This run uses the IHP SG13G2 PDK with a modified .lib file. The gates' delay, capacitance and power values were changed, so the results differ from those of the original IHP SG13G2. The other PDK files (.lef, .gds, wire RC) are unchanged.

**config.mk**
```make
export PLATFORM = ihp-sg13g2
export DESIGN_NAME = multimemory_arbiter
export DESIGN_NICKNAME = d
export VERILOG_FILES = /design/src/rtl/multimemory_arbiter.sv
export SDC_FILE = /design/constraint.sdc
export NUM_CORES = 1
export LEC_CHECK = 0
export BUFFER_PORTS_ARGS = -buffer_cell sg13g2_buf_2
export CORE_ASPECT_RATIO = 1.2
export CORE_MARGIN = 25
export CORE_UTILIZATION = 44
export CTS_CLUSTER_DIAMETER = 30
export DETAILED_ROUTE_END_ITERATION = 10
export GPL_TIMING_DRIVEN = 0
export LIB_FILES = /design/modified/sg13g2_stdcell_typ_1p20V_25C.lib
export PLACE_DENSITY = 0.75
export SETUP_SLACK_MARGIN = 0.1
export SYNTH_ARGS = -nofsm -noshare
export SYNTH_HDL_FRONTEND = slang
export SYNTH_SLANG_ARGS = --single-unit
```
**constraint.sdc**
```tcl
create_clock -name clk -period 2.12 [get_ports clk]
set_input_delay 0.424 -clock clk [delete_from_list [all_inputs] [get_ports clk]]
set_output_delay 0.424 -clock clk [all_outputs]
set_load 0.005 [all_outputs]
```
**src/rtl/multimemory_arbiter.sv**
```systemverilog
// Shares one single-port synchronous RAM among REQUESTERS read/write ports; read data is routed back by tag.
// Optional: define MULTIMEMORY_ARB_FIXED_PRIO_EN for fixed priority (lowest index wins) instead of round-robin.
module multimemory_arbiter #(
    parameter int REQUESTERS = 3,
    parameter int DATA_WIDTH = 16,
    parameter int ADDR_WIDTH = 16
) (
    input  logic                             clk,
    input  logic                             rst,
    input  logic [REQUESTERS*ADDR_WIDTH-1:0] r_addr,
    input  logic [REQUESTERS-1:0]            r_avalid,
    output logic [REQUESTERS-1:0]            r_aready,
    output logic [REQUESTERS-1:0]            r_dvalid,
    output logic [REQUESTERS*DATA_WIDTH-1:0] r_data,
    input  logic [REQUESTERS*ADDR_WIDTH-1:0] w_addr,
    input  logic [REQUESTERS*DATA_WIDTH-1:0] w_data,
    input  logic [REQUESTERS-1:0]            w_valid,
    output logic [REQUESTERS-1:0]            w_ready,
    output logic                             m_en,
    output logic                             m_we,
    output logic [ADDR_WIDTH-1:0]            m_addr,
    output logic [DATA_WIDTH-1:0]            m_wdata,
    input  logic [DATA_WIDTH-1:0]            m_rdata
);
    localparam int IDX_W = $clog2(REQUESTERS);

    logic [REQUESTERS-1:0] w_req;
    logic                  w_gnt_any;
    logic [IDX_W-1:0]      w_gnt_idx;
    logic                  w_active;
    logic                  w_gnt_wr;
    logic [ADDR_WIDTH-1:0] w_sel_addr;
    logic [DATA_WIDTH-1:0] w_sel_wdata;

    logic [ADDR_WIDTH-1:0] r_maddr;
    logic [DATA_WIDTH-1:0] r_mwdata;
    logic                  r_tag_v;
    logic [IDX_W-1:0]      r_tag_idx;

    assign w_req = r_avalid | w_valid;

`ifdef MULTIMEMORY_ARB_FIXED_PRIO_EN
    always_comb begin
        w_gnt_any = 1'b0;
        w_gnt_idx = '0;
        for (int k = REQUESTERS - 1; k >= 0; k--) begin
            if (w_req[k]) begin
                w_gnt_any = 1'b1;
                w_gnt_idx = IDX_W'(k);
            end
        end
    end
`else
    localparam logic [IDX_W-1:0] LAST_IDX = IDX_W'(REQUESTERS - 1);

    logic [IDX_W-1:0] r_ptr;

    // Offsets are scanned high to low so the requester nearest the pointer is the last one written.
    always_comb begin
        int cand;
        cand      = 0;
        w_gnt_any = 1'b0;
        w_gnt_idx = '0;
        for (int k = REQUESTERS - 1; k >= 0; k--) begin
            cand = int'(r_ptr) + k;
            if (cand >= REQUESTERS) begin
                cand = cand - REQUESTERS;
            end
            if (w_req[cand[IDX_W-1:0]]) begin
                w_gnt_any = 1'b1;
                w_gnt_idx = cand[IDX_W-1:0];
            end
        end
    end

    always_ff @(posedge clk or negedge rst) begin
        if (!rst) begin
            r_ptr <= '0;
        end else if (w_active) begin
            r_ptr <= (w_gnt_idx == LAST_IDX) ? '0 : w_gnt_idx + 1'b1;
        end
    end
`endif

    assign w_active    = w_gnt_any & rst;
    assign w_gnt_wr    = w_valid[w_gnt_idx];
    assign w_sel_addr  = w_gnt_wr ? w_addr[w_gnt_idx*ADDR_WIDTH +: ADDR_WIDTH]
                                  : r_addr[w_gnt_idx*ADDR_WIDTH +: ADDR_WIDTH];
    assign w_sel_wdata = w_data[w_gnt_idx*DATA_WIDTH +: DATA_WIDTH];

    always_comb begin
        r_aready = '0;
        w_ready  = '0;
        if (w_active) begin
            if (w_gnt_wr) begin
                w_ready[w_gnt_idx] = 1'b1;
            end else begin
                r_aready[w_gnt_idx] = 1'b1;
            end
        end
    end

    // Address and write data hold their last driven value while the RAM is idle.
    assign m_en    = w_active;
    assign m_we    = w_active & w_gnt_wr;
    assign m_addr  = w_active ? w_sel_addr : r_maddr;
    assign m_wdata = (w_active & w_gnt_wr) ? w_sel_wdata : r_mwdata;

    always_ff @(posedge clk or negedge rst) begin
        if (!rst) begin
            r_maddr   <= '0;
            r_mwdata  <= '0;
            r_tag_v   <= 1'b0;
            r_tag_idx <= '0;
            r_dvalid  <= '0;
            r_data    <= '0;
        end else begin
            if (w_active) begin
                r_maddr <= w_sel_addr;
            end
            if (w_active & w_gnt_wr) begin
                r_mwdata <= w_sel_wdata;
            end
            r_tag_v   <= w_active & ~w_gnt_wr;
            r_tag_idx <= w_gnt_idx;
            // Second tag stage: RAM output is valid now and lands in the issuing requester's slot.
            for (int i = 0; i < REQUESTERS; i++) begin
                r_dvalid[i] <= r_tag_v && (r_tag_idx == IDX_W'(i));
                if (r_tag_v && (r_tag_idx == IDX_W'(i))) begin
                    r_data[i*DATA_WIDTH +: DATA_WIDTH] <= m_rdata;
                end
            end
        end
    end

endmodule

```
**ihp-sg13g2_excerpts/config.mk**
```make
# Some lines of ihp-sg13g2/config.mk
# The design's config.mk overrides what is set with ?=.
export DONT_USE_CELLS += \
sg13g2_lgcp_1 \
sg13g2_sighold \
sg13g2_slgcp_1 \
sg13g2_dfrbp_2
export CORE_MARGIN ?= 17.5
export PLACE_DENSITY ?= 0.65
export MIN_ROUTING_LAYER    ?= Metal2
export MAX_ROUTING_LAYER    ?= Metal5
```
**ihp-sg13g2_excerpts/tech.lef**
```lef
# Some lines of ihp-sg13g2/lef/sg13g2_tech.lef
LAYER Metal2
  TYPE ROUTING ;
  DIRECTION VERTICAL ;
  PITCH 0.48 ;
  WIDTH 0.20 ;
END Metal2
LAYER Metal3
  TYPE ROUTING ;
  DIRECTION HORIZONTAL ;
  PITCH 0.42 ;
  WIDTH 0.20 ;
END Metal3
LAYER Metal4
  TYPE ROUTING ;
  DIRECTION VERTICAL ;
  PITCH 0.48 ;
  WIDTH 0.20 ;
END Metal4
LAYER Metal5
  TYPE ROUTING ;
  DIRECTION HORIZONTAL ;
  PITCH 0.42 ;
  WIDTH 0.20 ;
END Metal5
# Some lines of ihp-sg13g2/lef/sg13g2_stdcell.lef
SITE CoreSite
  CLASS CORE ;
  SIZE 0.48 BY 3.78 ;
END CoreSite
```
**ihp-sg13g2_excerpts/setRC.tcl**
```tcl
# Some lines of ihp-sg13g2/setRC.tcl
# kohm/um and pF/um, for estimates until the routed wires are extracted.
set_layer_rc -layer Metal2 -resistance 2.53519E-03 -capacitance 1.69121E-04
set_layer_rc -layer Metal3 -resistance 1.54329E-03 -capacitance 1.82832E-04
set_layer_rc -layer Metal4 -resistance 6.31424E-04 -capacitance 1.66454E-04
set_layer_rc -layer Metal5 -resistance 6.84051E-04 -capacitance 8.57431E-05
set_wire_rc -signal -resistance 2.07259E-03 -capacitance 1.73072E-04
set_wire_rc -clock -resistance 2.48603E-03 -capacitance 1.44812E-04
```
**ihp-sg13g2_excerpts/modified/cells.lib**
```liberty
/* modified .lib: these are not the original PDK's values */
/* Excerpt of the modified library that the flow read. Cells: for some kinds of gate, the type with
   the most total area after synthesis of the first run. Some cells of the worst setup path after
   synthesis of the first run are included. Delay tables are given for some arcs of that path, cut
   to the rows and columns near its slews and loads. Where several tables fit an arc's edges, the
   slowest sets its delay; tables that set no delay on this path are left out. The other tables are
   samples, cut to their first index points. Other cells, attributes and tables are omitted. */
/* /design/modified/sg13g2_stdcell_typ_1p20V_25C.lib (modified) */
library (sg13g2_stdcell_typ_1p20V_25C) {
  delay_model : table_lookup;
  capacitive_load_unit (1,pf);
  leakage_power_unit : "1pW";
  time_unit : "1ns";
  voltage_unit : "1V";
  nom_voltage : 1.2;
  power_lut_template (POWER_7x7ds1) {
    variable_1 : input_transition_time;
    variable_2 : total_output_net_capacitance;
  }
  lu_table_template (TIMING_DELAY_7x7ds1) {
    variable_1 : input_net_transition;
    variable_2 : total_output_net_capacitance;
  }
  power_lut_template (passive_POWER_7x1ds1) {
    variable_1 : input_transition_time;
  }
  cell (sg13g2_a221oi_1) {
    area : 14.5152;
    cell_leakage_power : 197.32;
    pin (Y) {
      direction : "output";
      function : "!((A1*A2)+(B1*B2)+C1)";
      max_capacitance : 0.3;
      timing () {
        related_pin : "A2";
        timing_sense : negative_unate;
        timing_type : combinational;
        when : "(A1 * !B1 * !B2 * !C1)";
        cell_fall (TIMING_DELAY_7x7ds1) {
          index_1 ("0.0186, 0.0966");
          index_2 ("0.001, 0.0234");
          values ( \
            "0.063483, 0.178612", \
            "0.101652, 0.22156" \
          );
        }
      }
      timing () {
        related_pin : "B1";
        timing_sense : negative_unate;
        timing_type : combinational;
        when : "(A1 * !A2 * B2 * !C1)";
        cell_rise (TIMING_DELAY_7x7ds1) {
          index_1 ("0.0186, 0.0966, 0.174");
          index_2 ("0.001, 0.0234, 0.039");
          values ( \
            "0.109751, 0.340667, 0.498855", \
            "0.140421, 0.374842, 0.533717", \
            "0.162824, 0.404705, 0.563978" \
          );
        }
      }
      internal_power () {
        related_pin : "C1";
        rise_power (POWER_7x7ds1) {
          index_1 ("0.0186, 0.0966, 0.174");
          index_2 ("0.001, 0.0234");
          values ( \
            "0.00220056, 0.00238506", \
            "0.00211596, 0.00224395", \
            "0.00219543, 0.00224687" \
          );
        }
      }
    }
    pin (A1) {
      direction : "input";
      capacitance : 0.00329287;
      rise_capacitance : 0.00326479;
      fall_capacitance : 0.00332095;
    }
    pin (A2) {
      direction : "input";
      capacitance : 0.00333274;
      rise_capacitance : 0.00338634;
      fall_capacitance : 0.00327915;
    }
    pin (B1) {
      direction : "input";
      capacitance : 0.00324623;
      rise_capacitance : 0.00323699;
      fall_capacitance : 0.00325546;
    }
    pin (B2) {
      direction : "input";
      capacitance : 0.00335285;
      rise_capacitance : 0.00342463;
      fall_capacitance : 0.00328109;
    }
    pin (C1) {
      direction : "input";
      capacitance : 0.00317005;
      rise_capacitance : 0.00325604;
      fall_capacitance : 0.00308406;
    }
  }
  cell (sg13g2_and2_1) {
    area : 9.072;
    cell_leakage_power : 178.893;
    pin (X) {
      direction : "output";
      function : "(A*B)";
      max_capacitance : 0.3;
      timing () {
        related_pin : "A";
        timing_sense : positive_unate;
        timing_type : combinational;
        cell_rise (TIMING_DELAY_7x7ds1) {
          index_1 ("0.0186, 0.0966, 0.174");
          index_2 ("0.001, 0.0234");
          values ( \
            "0.0550269, 0.112118", \
            "0.0817444, 0.139643", \
            "0.0992771, 0.157862" \
          );
        }
      }
    }
    pin (A) {
      direction : "input";
      capacitance : 0.00246628;
      rise_capacitance : 0.00246804;
      fall_capacitance : 0.00246452;
    }
    pin (B) {
      direction : "input";
      capacitance : 0.00246004;
      rise_capacitance : 0.00251181;
      fall_capacitance : 0.00240826;
    }
  }
  cell (sg13g2_buf_16) {
    area : 45.36;
    pin (X) {
      direction : "output";
      function : "A";
      max_capacitance : 4.8;
      timing () {
        related_pin : "A";
        timing_sense : positive_unate;
        timing_type : combinational;
        cell_fall (TIMING_DELAY_7x7ds1) {
          index_1 ("0.0186, 0.0966");
          index_2 ("0.001, 0.3744");
          values ( \
            "0.0757475, 0.155472", \
            "0.120188, 0.201466" \
          );
        }
      }
    }
    pin (A) {
      direction : "input";
      capacitance : 0.0196074;
      rise_capacitance : 0.0199362;
      fall_capacitance : 0.0192786;
    }
  }
  cell (sg13g2_buf_8) {
    area : 23.5872;
    cell_leakage_power : 526.444;
    pin (X) {
      direction : "output";
      function : "A";
      max_capacitance : 2.4;
      timing () {
        related_pin : "A";
        timing_sense : positive_unate;
        timing_type : combinational;
        cell_rise (TIMING_DELAY_7x7ds1) {
          index_1 ("0.0186, 0.0966, 0.174");
          index_2 ("0.001, 0.1872");
          values ( \
            "0.0670445, 0.154453", \
            "0.112414, 0.201234", \
            "0.141931, 0.233107" \
          );
        }
      }
    }
    pin (A) {
      direction : "input";
      capacitance : 0.00985065;
      rise_capacitance : 0.0100152;
      fall_capacitance : 0.00968613;
    }
  }
  cell (sg13g2_dfrbpq_1) {
    area : 48.9888;
    cell_leakage_power : 398.202;
    pin (Q) {
      direction : "output";
      function : "IQ";
      max_capacitance : 0.3;
      timing () {
        related_pin : "CLK";
        timing_sense : non_unate;
        timing_type : rising_edge;
        cell_rise (TIMING_DELAY_7x7ds1) {
          index_1 ("0.0186, 0.0966, 0.174");
          index_2 ("0.001, 0.0234, 0.039");
          values ( \
            "0.201642, 0.285807, 0.341685", \
            "0.250109, 0.335016, 0.391043", \
            "0.283222, 0.367973, 0.423986" \
          );
        }
      }
    }
    pin (CLK) {
      direction : "input";
      capacitance : 0.00384986;
      rise_capacitance : 0.0041274;
      fall_capacitance : 0.00352605;
      internal_power () {
        rise_power (passive_POWER_7x1ds1) {
          index_1 ("0.0186, 0.0966, 0.174");
          values ( \
            "0.00740136, 0.00714254, 0.00716022" \
          );
        }
      }
    }
    pin (D) {
      direction : "input";
      capacitance : 0.00197327;
      rise_capacitance : 0.00195925;
      fall_capacitance : 0.00198731;
    }
    pin (RESET_B) {
      direction : "input";
      capacitance : 0.00707046;
      rise_capacitance : 0.00708426;
      fall_capacitance : 0.00705895;
    }
    ff (IQ,IQN) {
      clear : "RESET_B'";
      clocked_on : "CLK";
      next_state : "D";
    }
  }
  cell (sg13g2_inv_1) {
    area : 5.4432;
    cell_leakage_power : 56.7029;
    pin (Y) {
      direction : "output";
      function : "!(A)";
      max_capacitance : 0.3;
      timing () {
        related_pin : "A";
        timing_sense : negative_unate;
        timing_type : combinational;
        cell_rise (TIMING_DELAY_7x7ds1) {
          index_1 ("0.0186, 0.0966");
          index_2 ("0.001, 0.0234");
          values ( \
            "0.0298188, 0.123101", \
            "0.0577584, 0.1847" \
          );
        }
      }
    }
    pin (A) {
      direction : "input";
      capacitance : 0.00358431;
      rise_capacitance : 0.003649;
      fall_capacitance : 0.00351964;
    }
  }
  cell (sg13g2_mux2_1) {
    area : 18.144;
    cell_leakage_power : 273.436;
    pin (X) {
      direction : "output";
      function : "(!S*A0)+(S*A1)";
      max_capacitance : 0.3;
      timing () {
        related_pin : "A0";
        timing_sense : positive_unate;
        timing_type : combinational;
        cell_rise (TIMING_DELAY_7x7ds1) {
          index_1 ("0.0186, 0.0966, 0.174");
          index_2 ("0.001, 0.0234, 0.039");
          values ( \
            "0.112756, 0.213546, 0.276899", \
            "0.163441, 0.264706, 0.328197", \
            "0.197932, 0.300472, 0.364167" \
          );
        }
      }
      internal_power () {
        related_pin : "S";
        rise_power (POWER_7x7ds1) {
          index_1 ("0.0186, 0.0966, 0.174");
          index_2 ("0.001, 0.0234, 0.039");
          values ( \
            "0.00680758, 0.00709303, 0.00711365", \
            "0.00673907, 0.00701005, 0.00705385", \
            "0.00671567, 0.00693355, 0.00697975" \
          );
        }
      }
    }
    pin (A0) {
      direction : "input";
      capacitance : 0.00291958;
      rise_capacitance : 0.00296416;
      fall_capacitance : 0.00287498;
    }
    pin (A1) {
      direction : "input";
      capacitance : 0.00302884;
      rise_capacitance : 0.00307325;
      fall_capacitance : 0.00298444;
    }
    pin (S) {
      direction : "input";
      capacitance : 0.00530283;
      rise_capacitance : 0.00535142;
      fall_capacitance : 0.00525423;
    }
  }
  cell (sg13g2_nand2_1) {
    area : 7.2576;
    cell_leakage_power : 70.6837;
    pin (Y) {
      direction : "output";
      function : "!(A*B)";
      max_capacitance : 0.3;
    }
    pin (A) {
      direction : "input";
      capacitance : 0.00277049;
      rise_capacitance : 0.00281053;
      fall_capacitance : 0.00273045;
    }
    pin (B) {
      direction : "input";
      capacitance : 0.002859;
      rise_capacitance : 0.00297219;
      fall_capacitance : 0.00274579;
    }
  }
  cell (sg13g2_nand4_1) {
    area : 10.8864;
    pin (Y) {
      direction : "output";
      function : "!(A*B*C*D)";
      max_capacitance : 0.3;
      timing () {
        related_pin : "C";
        timing_sense : negative_unate;
        timing_type : combinational;
        cell_rise (TIMING_DELAY_7x7ds1) {
          index_1 ("0.0186, 0.0966");
          index_2 ("0.001, 0.0234, 0.039");
          values ( \
            "0.0317458, 0.0929798, 0.134378", \
            "0.0614555, 0.134512, 0.17675" \
          );
        }
      }
    }
    pin (A) {
      direction : "input";
      capacitance : 0.00275619;
      rise_capacitance : 0.00278637;
      fall_capacitance : 0.002726;
    }
    pin (B) {
      direction : "input";
      capacitance : 0.00288993;
      rise_capacitance : 0.0029827;
      fall_capacitance : 0.00279714;
    }
    pin (C) {
      direction : "input";
      capacitance : 0.00290791;
      rise_capacitance : 0.00301288;
      fall_capacitance : 0.00280293;
    }
    pin (D) {
      direction : "input";
      capacitance : 0.00287937;
      rise_capacitance : 0.00299642;
      fall_capacitance : 0.00276232;
    }
  }
  cell (sg13g2_nor2b_1) {
    area : 9.072;
    cell_leakage_power : 88.5754;
    pin (Y) {
      direction : "output";
      function : "!(A+!B_N)";
      max_capacitance : 0.3;
      timing () {
        related_pin : "A";
        timing_sense : negative_unate;
        timing_type : combinational;
        cell_rise (TIMING_DELAY_7x7ds1) {
          index_1 ("0.0186, 0.0966");
          index_2 ("0.001, 0.0234");
          values ( \
            "0.0437993, 0.208429", \
            "0.0722351, 0.252166" \
          );
        }
      }
    }
    pin (A) {
      direction : "input";
      capacitance : 0.00380052;
      rise_capacitance : 0.00389659;
      fall_capacitance : 0.00370445;
    }
    pin (B_N) {
      direction : "input";
      capacitance : 0.00294571;
      rise_capacitance : 0.00298497;
      fall_capacitance : 0.00290646;
    }
  }
  cell (sg13g2_o21ai_1) {
    area : 9.072;
    cell_leakage_power : 148.169;
    pin (Y) {
      direction : "output";
      function : "!((A1+A2)*B1)";
      max_capacitance : 0.3;
      timing () {
        related_pin : "A1";
        timing_sense : negative_unate;
        timing_type : combinational;
        cell_rise (TIMING_DELAY_7x7ds1) {
          index_1 ("0.0186, 0.0966");
          index_2 ("0.001, 0.0234");
          values ( \
            "0.0541416, 0.181138", \
            "0.0772321, 0.207386" \
          );
        }
      }
    }
    pin (A1) {
      direction : "input";
      capacitance : 0.00330412;
      rise_capacitance : 0.0033949;
      fall_capacitance : 0.00321334;
    }
    pin (A2) {
      direction : "input";
      capacitance : 0.00327379;
      rise_capacitance : 0.00345699;
      fall_capacitance : 0.00309059;
    }
    pin (B1) {
      direction : "input";
      capacitance : 0.00314544;
      rise_capacitance : 0.00323363;
      fall_capacitance : 0.00305725;
    }
  }
  cell (sg13g2_or2_1) {
    area : 9.072;
    pin (X) {
      direction : "output";
      function : "(A+B)";
      max_capacitance : 0.3;
      timing () {
        related_pin : "B";
        timing_sense : positive_unate;
        timing_type : combinational;
        cell_rise (TIMING_DELAY_7x7ds1) {
          index_1 ("0.0966, 0.174, 0.3294");
          index_2 ("0.001, 0.0234");
          values ( \
            "0.130411, 0.230557", \
            "0.162767, 0.264187", \
            "0.207507, 0.314166" \
          );
        }
      }
    }
    pin (A) {
      direction : "input";
      capacitance : 0.00269094;
      rise_capacitance : 0.00268064;
      fall_capacitance : 0.00270123;
    }
    pin (B) {
      direction : "input";
      capacitance : 0.00250386;
      rise_capacitance : 0.00256037;
      fall_capacitance : 0.00244734;
    }
  }
  cell (sg13g2_or4_1) {
    area : 14.5152;
    cell_leakage_power : 101.769;
    pin (X) {
      direction : "output";
      function : "(A+B+C+D)";
      max_capacitance : 0.3;
      timing () {
        related_pin : "B";
        timing_sense : positive_unate;
        timing_type : combinational;
        cell_fall (TIMING_DELAY_7x7ds1) {
          index_1 ("0.0186, 0.0966");
          index_2 ("0.001, 0.0234");
          values ( \
            "0.273801, 0.40507", \
            "0.313855, 0.445361" \
          );
        }
      }
    }
    pin (A) {
      direction : "input";
      capacitance : 0.00282076;
      rise_capacitance : 0.00283511;
      fall_capacitance : 0.0028064;
    }
    pin (B) {
      direction : "input";
      capacitance : 0.00272189;
      rise_capacitance : 0.00276015;
      fall_capacitance : 0.00268365;
    }
    pin (C) {
      direction : "input";
      capacitance : 0.00268619;
      rise_capacitance : 0.00274175;
      fall_capacitance : 0.00263063;
    }
    pin (D) {
      direction : "input";
      capacitance : 0.0025967;
      rise_capacitance : 0.00271036;
      fall_capacitance : 0.00248303;
    }
  }
}
```
(results with the modified .lib)
# Word-level counts from Yosys, hierarchy flattened
# Cells that the tools add are included.
[classes]
n_shift = 3
n_eq_ne = 3
n_reduce_logical = 5
n_bitwise = 5
mux = 27
addsub = 6
n_lt_le_gt_ge = 8
[ops]
columns = ["operator", "count"]
rows = [
  ["48-bit by 7-bit indexed part select with 16-bit output", 3],
  ["16-bit two-way mux", 3],
  ["2-bit two-way mux", 7],
  ["2-bit by 3-bit < comparator with 1-bit output, second input constant", 4],
  ["3-bit two-way mux", 4],
  ["1-bit binary-select mux with 2-bit select", 4],
  ["1-bit two-way mux", 8],
  ["3-bit by 2-bit >= comparator with 1-bit output, second input constant", 2],
  ["2-bit subtractor, second input constant", 3],
  ["2-bit equality test, second input constant", 2],
  ["1-bit logical AND", 4],
  ["2-bit by 1-bit adder with 3-bit output, second input constant", 1],
  ["2-bit by 2-bit adder with 3-bit output, second input constant", 1],
  ["1-bit bitwise AND", 3],
  ["3-bit OR", 1],
  ["2-bit by 1-bit adder with 2-bit output, second input constant", 1],
  ["1-bit demux with 2-bit select", 1],
  ["2-bit by 1-bit equality test with 1-bit output, second input constant", 1],
  ["2-bit by 1-bit >= comparator with 1-bit output, second input constant", 1],
  ["2-bit >= comparator, second input constant", 1],
  ["2-bit zero test", 1],
  ["1-bit inverter", 1],
]
[totals]
regBits = 88
inputBits = 168
out_inout_bits = 91
elab_cells = 66

# Depth between registers and ports, before layout
# Gate-level depths: netlist of the first run.
[depth]
ltp_word = 14
ltp_mapped = 11
mapped_depth_nobuf = 6

# Worst setup path before layout of the first run
# No wires, ideal clock.
[synth_path]
path_type = "input to output"
start = "input port w_valid[2]"
end = "output port m_addr[11]"
setup_slack_ns = -0.114
t_required_ns = 1.696
t_arrival_ns = 1.810
stages = 10
path_buffers = 4
path_cell_list = "buf_16 > or2_1 > buf_4 > a221oi_1 > or2_1 > buf_8 > buf_16 > a221oi_1 > or4_1 > nand4_1"
[synth_via]
elab_chain_cells = 10
elab_cells_between_ends = 20
cone_classes = "shift: 2; mux: 16; bitwise: 2"
[synth_lines]
columns = ["element", "line", "source"]
rows = [
  ["start, declared", "17", "input logic [REQUESTERS-1:0] w_valid,"],
  ["parallel branches: the longest is 9 deep, another holds 48-bit by 7-bit indexed part select with 16-bit output", "n/a", ""],
  ["16-bit two-way mux *", "n/a", ""],
  ["end, declared", "21", "output logic [ADDR_WIDTH-1:0] m_addr,"],
]
# Mark *: on every way between the ends. The select of a mux whose other input is x is not followed.

# Worst setup path after layout of the first run
[layout_path]
start = "input port w_valid[2]"
end = "register r_mwdata[9]"
[layout_via]
elab_chain_cells = 10
elab_cells_between_ends = 19
cone_classes = "shift: 1; mux: 15; bitwise: 3"
[layout_lines]
columns = ["element", "line", "source"]
rows = [
  ["parallel branches: the longest is 9 deep, another holds 48-bit by 7-bit indexed part select with 16-bit output", "n/a", ""],
  ["16-bit two-way mux *", "n/a", ""],
  ["end signal, assigned", "122", "r_mwdata <= w_sel_wdata;"],
  ["end, declared", "36", "logic [DATA_WIDTH-1:0] r_mwdata;"],
]
# Marks and branches as above.
# A chain may end at the register's enable or synchronous reset.

# Cells and area after synthesis of the first run, for the excerpt's cell types
[synth_cell_usage]
columns = ["lib_cell", "count", "area_um2"]
rows = [
  ["dfrbpq_1", 88, 4311.0],
  ["mux2_1", 49, 889.1],
  ["a221oi_1", 22, 319.3],
  ["buf_8", 12, 283.0],
  ["nand2_1", 34, 246.8],
  ["or4_1", 16, 232.2],
  ["nor2b_1", 21, 190.5],
  ["o21ai_1", 21, 190.5],
  ["nand4_1", 16, 174.2],
  ["buf_16", 3, 136.1],
  ["and2_1", 10, 90.7],
  ["inv_1", 11, 59.9],
  ["or2_1", 6, 54.4],
  ["types not in the excerpt (12)", 174, 1766.7],
  ["all cells", 483, 8944.5],
]

# Slew, load and delay along the worst setup path after synthesis of the first run
# No wires, ideal clock.
[synth_path_start]
path_type = "input to output"
port_arrival_ns = 0.4240
[synth_arcs]
columns = ["lib_cell", "pins", "edge_in_out", "input_transition_ns", "fanout", "output_load_pF", "arc_delay_ns", "t_out_ns"]
rows = [
  ["buf_16", "A -> X", "fall -> fall", 0.0000, 10, 0.0352, 0.0724, 0.4964],
  ["or2_1", "A -> X", "fall -> fall", 0.0263, 1, 0.0041, 0.1578, 0.6543],
  ["buf_4", "A -> X", "fall -> fall", 0.0469, 6, 0.0185, 0.1059, 0.7601],
  ["a221oi_1", "B1 -> Y", "fall -> rise", 0.0360, 2, 0.0060, 0.1685, 0.9286],
  ["or2_1", "B -> X", "rise -> rise", 0.1677, 1, 0.0100, 0.2009, 1.1295],
  ["buf_8", "A -> X", "rise -> rise", 0.0825, 5, 0.0500, 0.1275, 1.2571],
  ["buf_16", "A -> X", "rise -> rise", 0.0487, 10, 0.0413, 0.0942, 1.3513],
  ["a221oi_1", "A2 -> Y", "rise -> fall", 0.0307, 1, 0.0027, 0.0781, 1.4294],
  ["or4_1", "B -> X", "fall -> fall", 0.0758, 1, 0.0028, 0.3138, 1.7431],
  ["nand4_1", "C -> Y", "fall -> rise", 0.0627, 2, 0.0070, 0.0666, 1.8097],
]
[synth_path_end]
t_arrival_ns = 1.8097
t_required_ns = 1.6960
setup_slack_ns = -0.1137

(results with the modified .lib)
==> results of run 1 <==
-- worst paths after layout --
kind	end	slack, ns	startpoint
worst min register to register	r_mwdata[7]	0.40	r_mwdata[7]
worst max register to register	r_mwdata[9]	-0.79	r_ptr[1]
worst min-delay path	r_maddr[12]	0.31	r_addr[28]
min in group asynchronous	r_ptr[0]	0.50	rst
max in group asynchronous	r_data[15]	0.64	rst
worst max-delay path	r_mwdata[9]	-0.85	w_valid[2]
-- power groups by stage --
| stage | Sequential, mW | Combinational, mW | Clock (mW) |
|---|---|---|---|
| floorplan | 2.35 | 0.843 | 0 |
| global placement | 2.37 | 1.61 | 0 |
| detailed placement | 2.39 | 1.69 | 0 |
| CTS | 2.38 | 2.14 | 1.37 |
| global route | 2.43 | 2.65 | 1.43 |
| finish | 2.38 | 2.45 | 1.36 |
-- worst max-delay path: stages --
cell and delay (ns):
buf_16 0.07, buf_16 0.08, or2_1 0.17, buf_8 0.11
a221oi_1 0.20, buf_1 0.14, o21ai_1 0.05, buf_2 0.12
buf_8 0.11, a21o_1 0.17, buf_8 0.14, buf_1 0.12
buf_8 0.11, a21oi_2 0.07, a21o_1 0.13, buf_1 0.13
buf_1 0.13, buf_1 0.10, buf_2 0.09, buf_2 0.09
buf_1 0.09, buf_1 0.10, buf_1 0.09, buf_1 0.09
buf_1 0.08
-- sequential cells by signal (all words and copies together), names as in the netlist --
name / cells
r_tag_idx: 2
r_dvalid: 3
r_data: 48
r_maddr: 16
r_tag_v: 1
r_ptr: 2
r_mwdata: 16
-- cell usage in the layout (no fill, tap or decap), types with 16 or more instances in the layout --
| cell type | instances |
|---|---|
| a21o_1 | 17 |
| a21oi_1 | 17 |
| a221oi_1 | 22 |
| buf_1 | 118 |
| buf_16 | 51 |
| buf_2 | 285 |
| buf_4 | 18 |
| buf_8 | 36 |
| dfrbpq_1 | 86 |
| mux2_1 | 49 |
| nand2_1 | 34 |
| nand3_1 | 16 |
| nand3b_1 | 18 |
| nand4_1 | 16 |
| nor2_1 | 19 |
| nor2b_1 | 20 |
| o21ai_1 | 21 |
| or3_1 | 16 |
| or4_1 | 16 |
-- per-layer routing --
| layer | track usage | up-vias | share of wire |
|---|---|---|---|
| Metal5 | 0 | - | 0.00035 |
| Metal4 | 0.00809 | 4 | 0.11 |
| Metal3 | 0.159 | 392 | 0.39 |
| Metal2 | 0.296 | 2760 | 0.50 |
| Metal1 | - | 2723 | - |
-- per-stage QoR --
step | area [sq um] | hold slack, ns
6_report | 15200 | 0.307
5_1_grt | 15200 | 0.282
4_1_cts | 14500 | 0.272
3_5_place_dp | 11800 | 0.340
3_3_place_gp | 11400 | 0.332
2_1_floorplan | 9100 | 0.328
-- layout make-up --
class	count	area, sq um
Buffer	51	1250
Clock buffer	25	865
Fill cell	703	4440
Inverter	11	67.1
Multi-Input combinational cell	332	3900
Sequential cell	88	4310
Timing Repair Buffer	432	4750
-- cells by family after synthesis --
family                 synth area share
AOI/OAI and AO/OA                 0.130
buffers and inverters            0.0925
DFF                               0.482
muxes                            0.0994
and+or+nand+nor                   0.197
-- timing repair --
action,in CTS,in global routing
hold endpoints to repair,0,0
gates cloned,0,0
hold buffers,0,0
endpoints found under the setup margin,73,53
setup buffers,101,30
resized for setup,139,59
pin swaps,37,47
==> results_dict.tcl, run 1 <==
set metrics [dict create \
    status "finished, violations left" \
    violations "max-fanout violations, negative setup slack" \
    area_growth_pct 69.4 \
    cap_viol_max_count 0 \
    rsz0062_at_grt "yes" \
    port_buffers 256 \
    wl_metal4_mm 3.70 \
    pin_count 259 \
    die_h_um 206 \
    worst-setup-path-type "input port to flip-flop" \
    seq_area_frac_synth 0.482 \
    instances_no_fill 939 \
    drt-initial-drc-count 536 \
    grt_pass1_vias 5592 \
    firstDrtPassIters 5 \
    synth_top_cell_by_area "dfrbpq_1" \
    synth.ff_latch_count 88 \
    finalNetCount 1101 \
    wl_metal2_mm 17.2 \
    rows 40 \
    drive_gt1_frac 0.442 \
    p_sw_frac 0.343 \
    avgSynthCellArea_sq_um 18.5 \
    leakage_nw 360 \
    synth_warnings 1 \
    fanout_violations 1 \
    syn-cell-area_sq_um 8940 \
    fmax_ghz 0.337 \
    critPathRequiredTime_ns 2.36 \
    clock_sinks 88 \
    setup_ws_ns -0.845 \
    hpwl_mm 24.2 \
    finalMaxSlewViolations 0 \
    crit_path_max_fanout 5 \
    via_per_inst 6.26 \
    power_density_nw_per_um2 409 \
    wl_per_cell_um 36.4 \
    num_vias 5879 \
    finalSetupViolCount 47 \
    fin_skew_ns 0.00488 \
    hold_depth 3 \
    post-route-period-util 1.40 \
    drt_wl_total_mm 34.2 \
    n_antenna_cell 0 \
    finalPower_mw 6.19 \
    place_congestion 0.607 \
    power_frac_comb 0.395 \
    ir_drop_mv 3.84 \
    antenna_found_initial 0 \
    arrival_ns 3.20 \
    dp_cells 790 \
    rr_worst_depth 23 \
    period_needed_ns 2.97 \
    worst_pin_slew_ns 0.387 \
    die_w_um 180 \
    die_area_sq_um 37100 \
    cts_root_buf "buf_8" \
    grt_max_degree 17 \
    post-place-ws_ns -1.14 \
    start_util 0.456 \
    grt_pass1_wl_mm 44.9 \
    p_seq_frac 0.385 \
    end_kind "flip-flop" \
    hold_viol 0 \
    cts_tree "built" \
    metal3WireLength_mm 13.2 \
    setup_tns_ns -26.00 \
    synth.distinct_cells 25 \
    core_area_sq_um 19600 \
    slew_headroom 0.846 \
    synth_commonest_cells "88 x dfrbpq_1, 49 x mux2_1, 34 x nand2_1" \
    start_kind "input port" \
    utilization 0.773 \
    p_int_mw 4.07 \
    hold_path.class "input port to flip-flop" \
    p_switching_mw 2.13 \
    syn_inst 483 \
    synth.area.top_cells "dfrbpq_1 48%, mux2_1 9.9%, a221oi_1 3.6%" \
    yosys.cell_count.top_type "dfrbpq_1" \
    grtUsageTotal 0.111 \
    pwr-share-clk 0.219 \
    clk_latency_ns 0.39 \
    ys.flop_type "dfrbpq_1" \
    n_tap_cell 0 \
    clock_tree.buffer_depth 2 \
    grt-ovfl-total 0 \
    htreeDepth 4 \
    cts_buffers 17 \
    syn-num-nets 651 \
    synth_top_area_share 0.482 \
    ant_nets 0 \
    drcViolationCount 0 \
    clk_pin_slew_ns 0.04 \
]
(Power assumes the default switching activity.)
==> inputs of run 2 (changes only) <==
--- a/config.mk
+++ b/config.mk
@@ -14,6 +14,7 @@
 export GPL_TIMING_DRIVEN = 0
 export LIB_FILES = /design/modified/sg13g2_stdcell_typ_1p20V_25C.lib
 export PLACE_DENSITY = 0.75
+export REMOVE_ABC_BUFFERS = 1
 export SETUP_SLACK_MARGIN = 0.1
 export SYNTH_ARGS = -nofsm -noshare
 export SYNTH_HDL_FRONTEND = slang
(results with the modified .lib)
==> results_dict.tcl, run 2 (synthesis gave the netlist of run 1 again) <==
set metrics [dict create \
    status "finished, violations left" \
    violations "max-fanout violations, negative setup slack" \
    fmax_ghz 0.334 \
    slew_headroom 0.840 \
    start_util 0.456 \
    max_stage_delay_ns 0.29 \
    drcViolationCount 0 \
    crit_chain "nand2b_2 -> a221oi_1 -> buf_2 -> buf_8 -> or2_1 -> buf_8 -> buf_16 -> a22oi_1 -> a21oi_2 -> a21o_1 -> buf_1 -> buf_1 -> buf_1 -> buf_1 -> buf_1 -> buf_1 -> buf_1 -> buf_1 -> buf_1 -> buf_1" \
    critPathBufInv 14 \
    die_h_um 206 \
    wl_per_cell_um 37.7 \
    grt_pass1_vias 5954 \
    finalNetCount 1141 \
    fanout_violations 1 \
    mostFrequentLayoutCells "285 x buf_2, 181 x buf_1, 86 x dfrbpq_1" \
    end_kind "flip-flop" \
    core_area_sq_um 19600 \
    die_w_um 180 \
    hpwl_mm 24.4 \
    hold_viol 0 \
    n_antenna_cell 0 \
    ctsHoldBuffers 0 \
    grt-ovfl-total 0 \
    worst-setup-path-type "flip-flop to flip-flop" \
    grtUsageTotal 0.121 \
    clk_latency_ns 0.39 \
    pin_count 259 \
    instances_no_fill 979 \
    power_density_nw_per_um2 421 \
    cap_viol_max_count 0 \
    leakage_nw 360 \
    wl_metal2_mm 18.4 \
    period_needed_ns 2.99 \
    top_register "r_data" \
    wl_metal4_mm 3.83 \
    worst_pin_slew_ns 0.400 \
    start_kind "flip-flop" \
    arrival_ns 3.22 \
    cp_slowest_cell "a221oi_1" \
    largestRegisters "r_data: 48 flops, r_maddr: 16 flops, r_mwdata: 16 flops" \
    rows 40 \
    cts_root_buf "buf_8" \
    drt_wl_total_mm 36.9 \
    ant_nets 0 \
    clk_pin_slew_ns 0.04 \
    clock_tree.buffer_depth 2 \
    post-route-period-util 1.41 \
    cts_buffers 17 \
    num_vias 6276 \
    metal3WireLength_mm 14.7 \
    crit_path_max_fanout 8 \
    mostFrequentLayoutCell "buf_2" \
    htreeDepth 4 \
    crit_top_cell "buf_1" \
    finalPower_mw 6.22 \
    critPathRequiredTime_ns 2.35 \
    utilization 0.753 \
    clock_sinks 88 \
    die_area_sq_um 37100 \
    antenna_found_initial 0 \
    finalSetupViolCount 56 \
    via_per_inst 6.41 \
    finalMaxSlewViolations 0 \
    rsz0062_at_grt "yes" \
    grt_max_degree 17 \
    ir_drop_mv 4.96 \
    fin_skew_ns 0.0131 \
    place_congestion 0.605 \
    dp_cells 771 \
    firstDrtPassIters 5 \
    drive_gt1_frac 0.403 \
    area_growth_pct 65.1 \
    cts_tree "built" \
    n_tap_cell 0 \
    critical_path.top_delay_family "buffers and inverters" \
    drt-initial-drc-count 615 \
    setup_ws_ns -0.871 \
    largest_reg_flops 48 \
    hold_path.class "input port to flip-flop" \
    grt_pass1_wl_mm 49.4 \
    port_buffers 258 \
]
-- run 2: where the power goes --
part	total [mW]	switching, mW	internal, mW
Combinational	2.43	1.35	1.08
Sequential	2.40	0.240	2.16
Clock	1.38	0.649	0.729
Total	6.22	2.24	3.98
-- run 2: worst paths after layout --
kind / startpoint / end / slack, ns / cells after the start
worst min register to register: r_mwdata[3] / r_mwdata[3] / 0.35 / 2
min in group asynchronous: rst / r_maddr[11] / 0.54 / 2
worst max-delay path: r_ptr[1] / r_mwdata[9] / -0.87 / 20
worst min-delay path: w_data[0] / r_mwdata[0] / 0.23 / 3
worst max register to register: r_ptr[1] / r_mwdata[9] / -0.87 / 20
max in group asynchronous: rst / r_dvalid[0] / 0.73 / 4
-- run 2: timing repair --
| item | CTS | global route |
|---|---|---|
| pin swaps | 65 | 66 |
| resized for setup | 170 | 48 |
| setup buffers | 159 | 34 |
| endpoints found under the setup margin | 75 | 57 |
-- run 2: layout make-up --
class,count,area [sq um]
Sequential cell,88,4310
Inverter,11,68.9
Fill cell,756,4830
Multi-Input combinational cell,332,3910
Timing Repair Buffer,523,5610
Clock buffer,25,865
-- run 2: per-stage QoR --
step	area, sq um	setup slack [ns]	hold slack (ns)	TNS [ns]
finish	14800	-0.871	0.227	-30.51
global route	14800	-0.951	0.190	-35.61
CTS	14200	-0.482	0.202	-16.52
detailed placement	11100	-1.31	0.337	-65.36
global placement	10500	-2.58	0.332	-193.24
floorplan	8180	-1.30	0.328	-68.53
-- run 2: worst min-delay path: stages --
cell	delay, ns
buf_2	0.07
nand2_1	0.03
o21ai_1	0.05
-- run 2: routing by layer --
metal   GRT usage  part of all wire
Metal2      0.322              0.50
Metal3      0.170              0.40
Metal4     0.0128              0.10
Metal5          0                 0
==> inputs of run 3 (changes only) <==
--- a/config.mk
+++ b/config.mk
@@ -15,7 +15,6 @@
 export LIB_FILES = /design/modified/sg13g2_stdcell_typ_1p20V_25C.lib
 export PLACE_DENSITY = 0.75
 export REMOVE_ABC_BUFFERS = 1
-export SETUP_SLACK_MARGIN = 0.1
 export SYNTH_ARGS = -nofsm -noshare
 export SYNTH_HDL_FRONTEND = slang
 export SYNTH_SLANG_ARGS = --single-unit
(results with the modified .lib)
==> results_dict.tcl, run 3 (synthesis gave the netlist of run 1 again) <==
set metrics [dict create \
    post-route-period-util 1.32 \
    grt-ovfl-total 0 \
    drt-initial-drc-count 425 \
    arrival_ns 2.38 \
    period_needed_ns 2.81 \
    seq_area_sq_um 4310 \
    utilization 0.718 \
    worst-setup-path-type "flip-flop to output port" \
    largest_reg_flops 48 \
    cts_root_buf "buf_8" \
    hold_viol 0 \
    cts_buffers 17 \
    setup_ws_ns -0.688 \
    place_congestion 0.605 \
    n_tap_cell 0 \
    hpwl_mm 24.4 \
    drive_gt1_frac 0.458 \
    worst_pin_slew_ns 0.392 \
    setup_tns_ns -20.12 \
    wl_per_cell_um 37.6 \
    mostFrequentLayoutCells "284 x buf_2, 86 x dfrbpq_1, 84 x buf_1" \
    rsz0062_at_grt "yes" \
    via_per_inst 6.35 \
    grt_pass1_wl_mm 48.6 \
    clock_sinks 88 \
    die_h_um 206 \
    ir_drop_mv 4.85 \
    core_area_sq_um 19600 \
    power_density_nw_per_um2 418 \
    pin_count 259 \
    hold_path.class "input port to flip-flop" \
    critPathRequiredTime_ns 1.70 \
    clock_tree.buffer_depth 2 \
    cap_viol_max_count 0 \
    fmax_ghz 0.356 \
    die_area_sq_um 37100 \
    mostFrequentLayoutCell "buf_2" \
    crit_path_max_fanout 8 \
    fin_skew_ns 0.0118 \
    leakage_nw 378 \
    finalMaxSlewViolations 0 \
    cp_slowest_cell "or2_2" \
    port_buffers 258 \
    slew_headroom 0.844 \
    start_util 0.456 \
    ant_nets 0 \
    area_growth_pct 57.2 \
    htreeDepth 4 \
    antenna_found_initial 0 \
    n_antenna_cell 0 \
    n_fill_cell 843 \
    start_kind "flip-flop" \
    die_w_um 180 \
    largestRegisters "r_data: 48 flops, r_maddr: 16 flops, r_mwdata: 16 flops" \
    end_kind "output port" \
    drcViolationCount 0 \
    crit_top_cell "a221oi_1" \
    status "finished, violations left" \
    finalNetCount 1045 \
    num_vias 5605 \
    clk_latency_ns 0.39 \
    grt_max_degree 17 \
    clk_pin_slew_ns 0.04 \
    crit_chain "nor2b_2 -> a221oi_1 -> or2_2 -> buf_8 -> a221oi_1 -> or4_1 -> nand4_1 -> buf_2" \
    grtUsageTotal 0.119 \
    rows 40 \
    max_stage_delay_ns 0.35 \
    drt_wl_total_mm 33.2 \
    finalSetupViolCount 39 \
    ctsHoldBuffers 0 \
    top_register "r_data" \
    cts_tree "built" \
    violations "max-fanout violations, negative setup slack" \
    grt_pass1_vias 5970 \
    firstDrtPassIters 4 \
    fanout_violations 1 \
    multi_input_area_sq_um 3940 \
]
run 3: cell count changes in the layout (fill, tap and decap cells not counted), moves of 2 or more:
cell,previous run,this run
or2_2,1,3
buf_8,30,35
buf_16,36,33
a21oi_1,17,12
or2_1,5,3
buf_1,181,84
a21oi_2,14,19
run 3: worst paths after layout:
path,start,to,slack (ns),cells after the start
max in group asynchronous,rst,r_dvalid[0],0.55,5
hold reg to reg,r_mwdata[3],r_mwdata[3],0.35,2
setup reg to reg,r_ptr[1],r_mwdata[14],-0.48,18
hold / removal,w_data[0],r_mwdata[0],0.23,3
setup / recovery,r_ptr[1],m_addr[2],-0.69,8
min in group asynchronous,rst,r_maddr[11],0.71,3
run 3: where the power goes:
group / total [mW] / switching, mW / internal [mW]
clock: 1.37 / 0.637 / 0.728
sequential: 2.39 / 0.228 / 2.16
combinational: 2.12 / 1.14 / 0.985
total: 5.88 / 2.00 / 3.88
run 3: what timing repair did:
action / 4_1_cts / 5_1_grt
pin swaps: 57 / 49
setup buffers: 187 / 32
endpoints found under the setup margin: 73 / 52
gates resized for setup: 173 / 59
run 3: critical path, delay by kind of cell (launching register included):
kind,cells,cell delay (ns)
DFF,1,0.27
buffers and inverters,2,0.32
AOI/OAI and AO/OA,2,0.42
and+or+nand+nor,4,0.98
run 3: per-stage QoR:
stage	area, sq um	power, mW	setup slack, ns	instances	hold WS, ns
final	14100	5.88	-0.688	883	0.228
after global routing	14100	6.20	-0.733	883	0.187
after CTS	14200	5.91	-0.490	947	0.202
after detailed placement	11100	3.98	-1.31	771	0.337
after global placement	10500	3.85	-2.58	689	0.332
after floorplan	8180	3.05	-1.30	431	0.328
run 3: final cells by class:
cell class                 instances  area share
multi-input combinational        332       0.280
timing repair buffer             427       0.347
clock buffer                      25      0.0615
sequential                        88       0.307
inverter                          11     0.00503
run 3: per-layer routing:
metal / global-route usage / vias up / wire, um
Metal5: 0.000280 / - / 28
Metal3: 0.169 / 306 / 13500
Metal4: 0.0170 / 4 / 2730
Metal1: - / 2625 / -
Metal2: 0.310 / 2670 / 16900
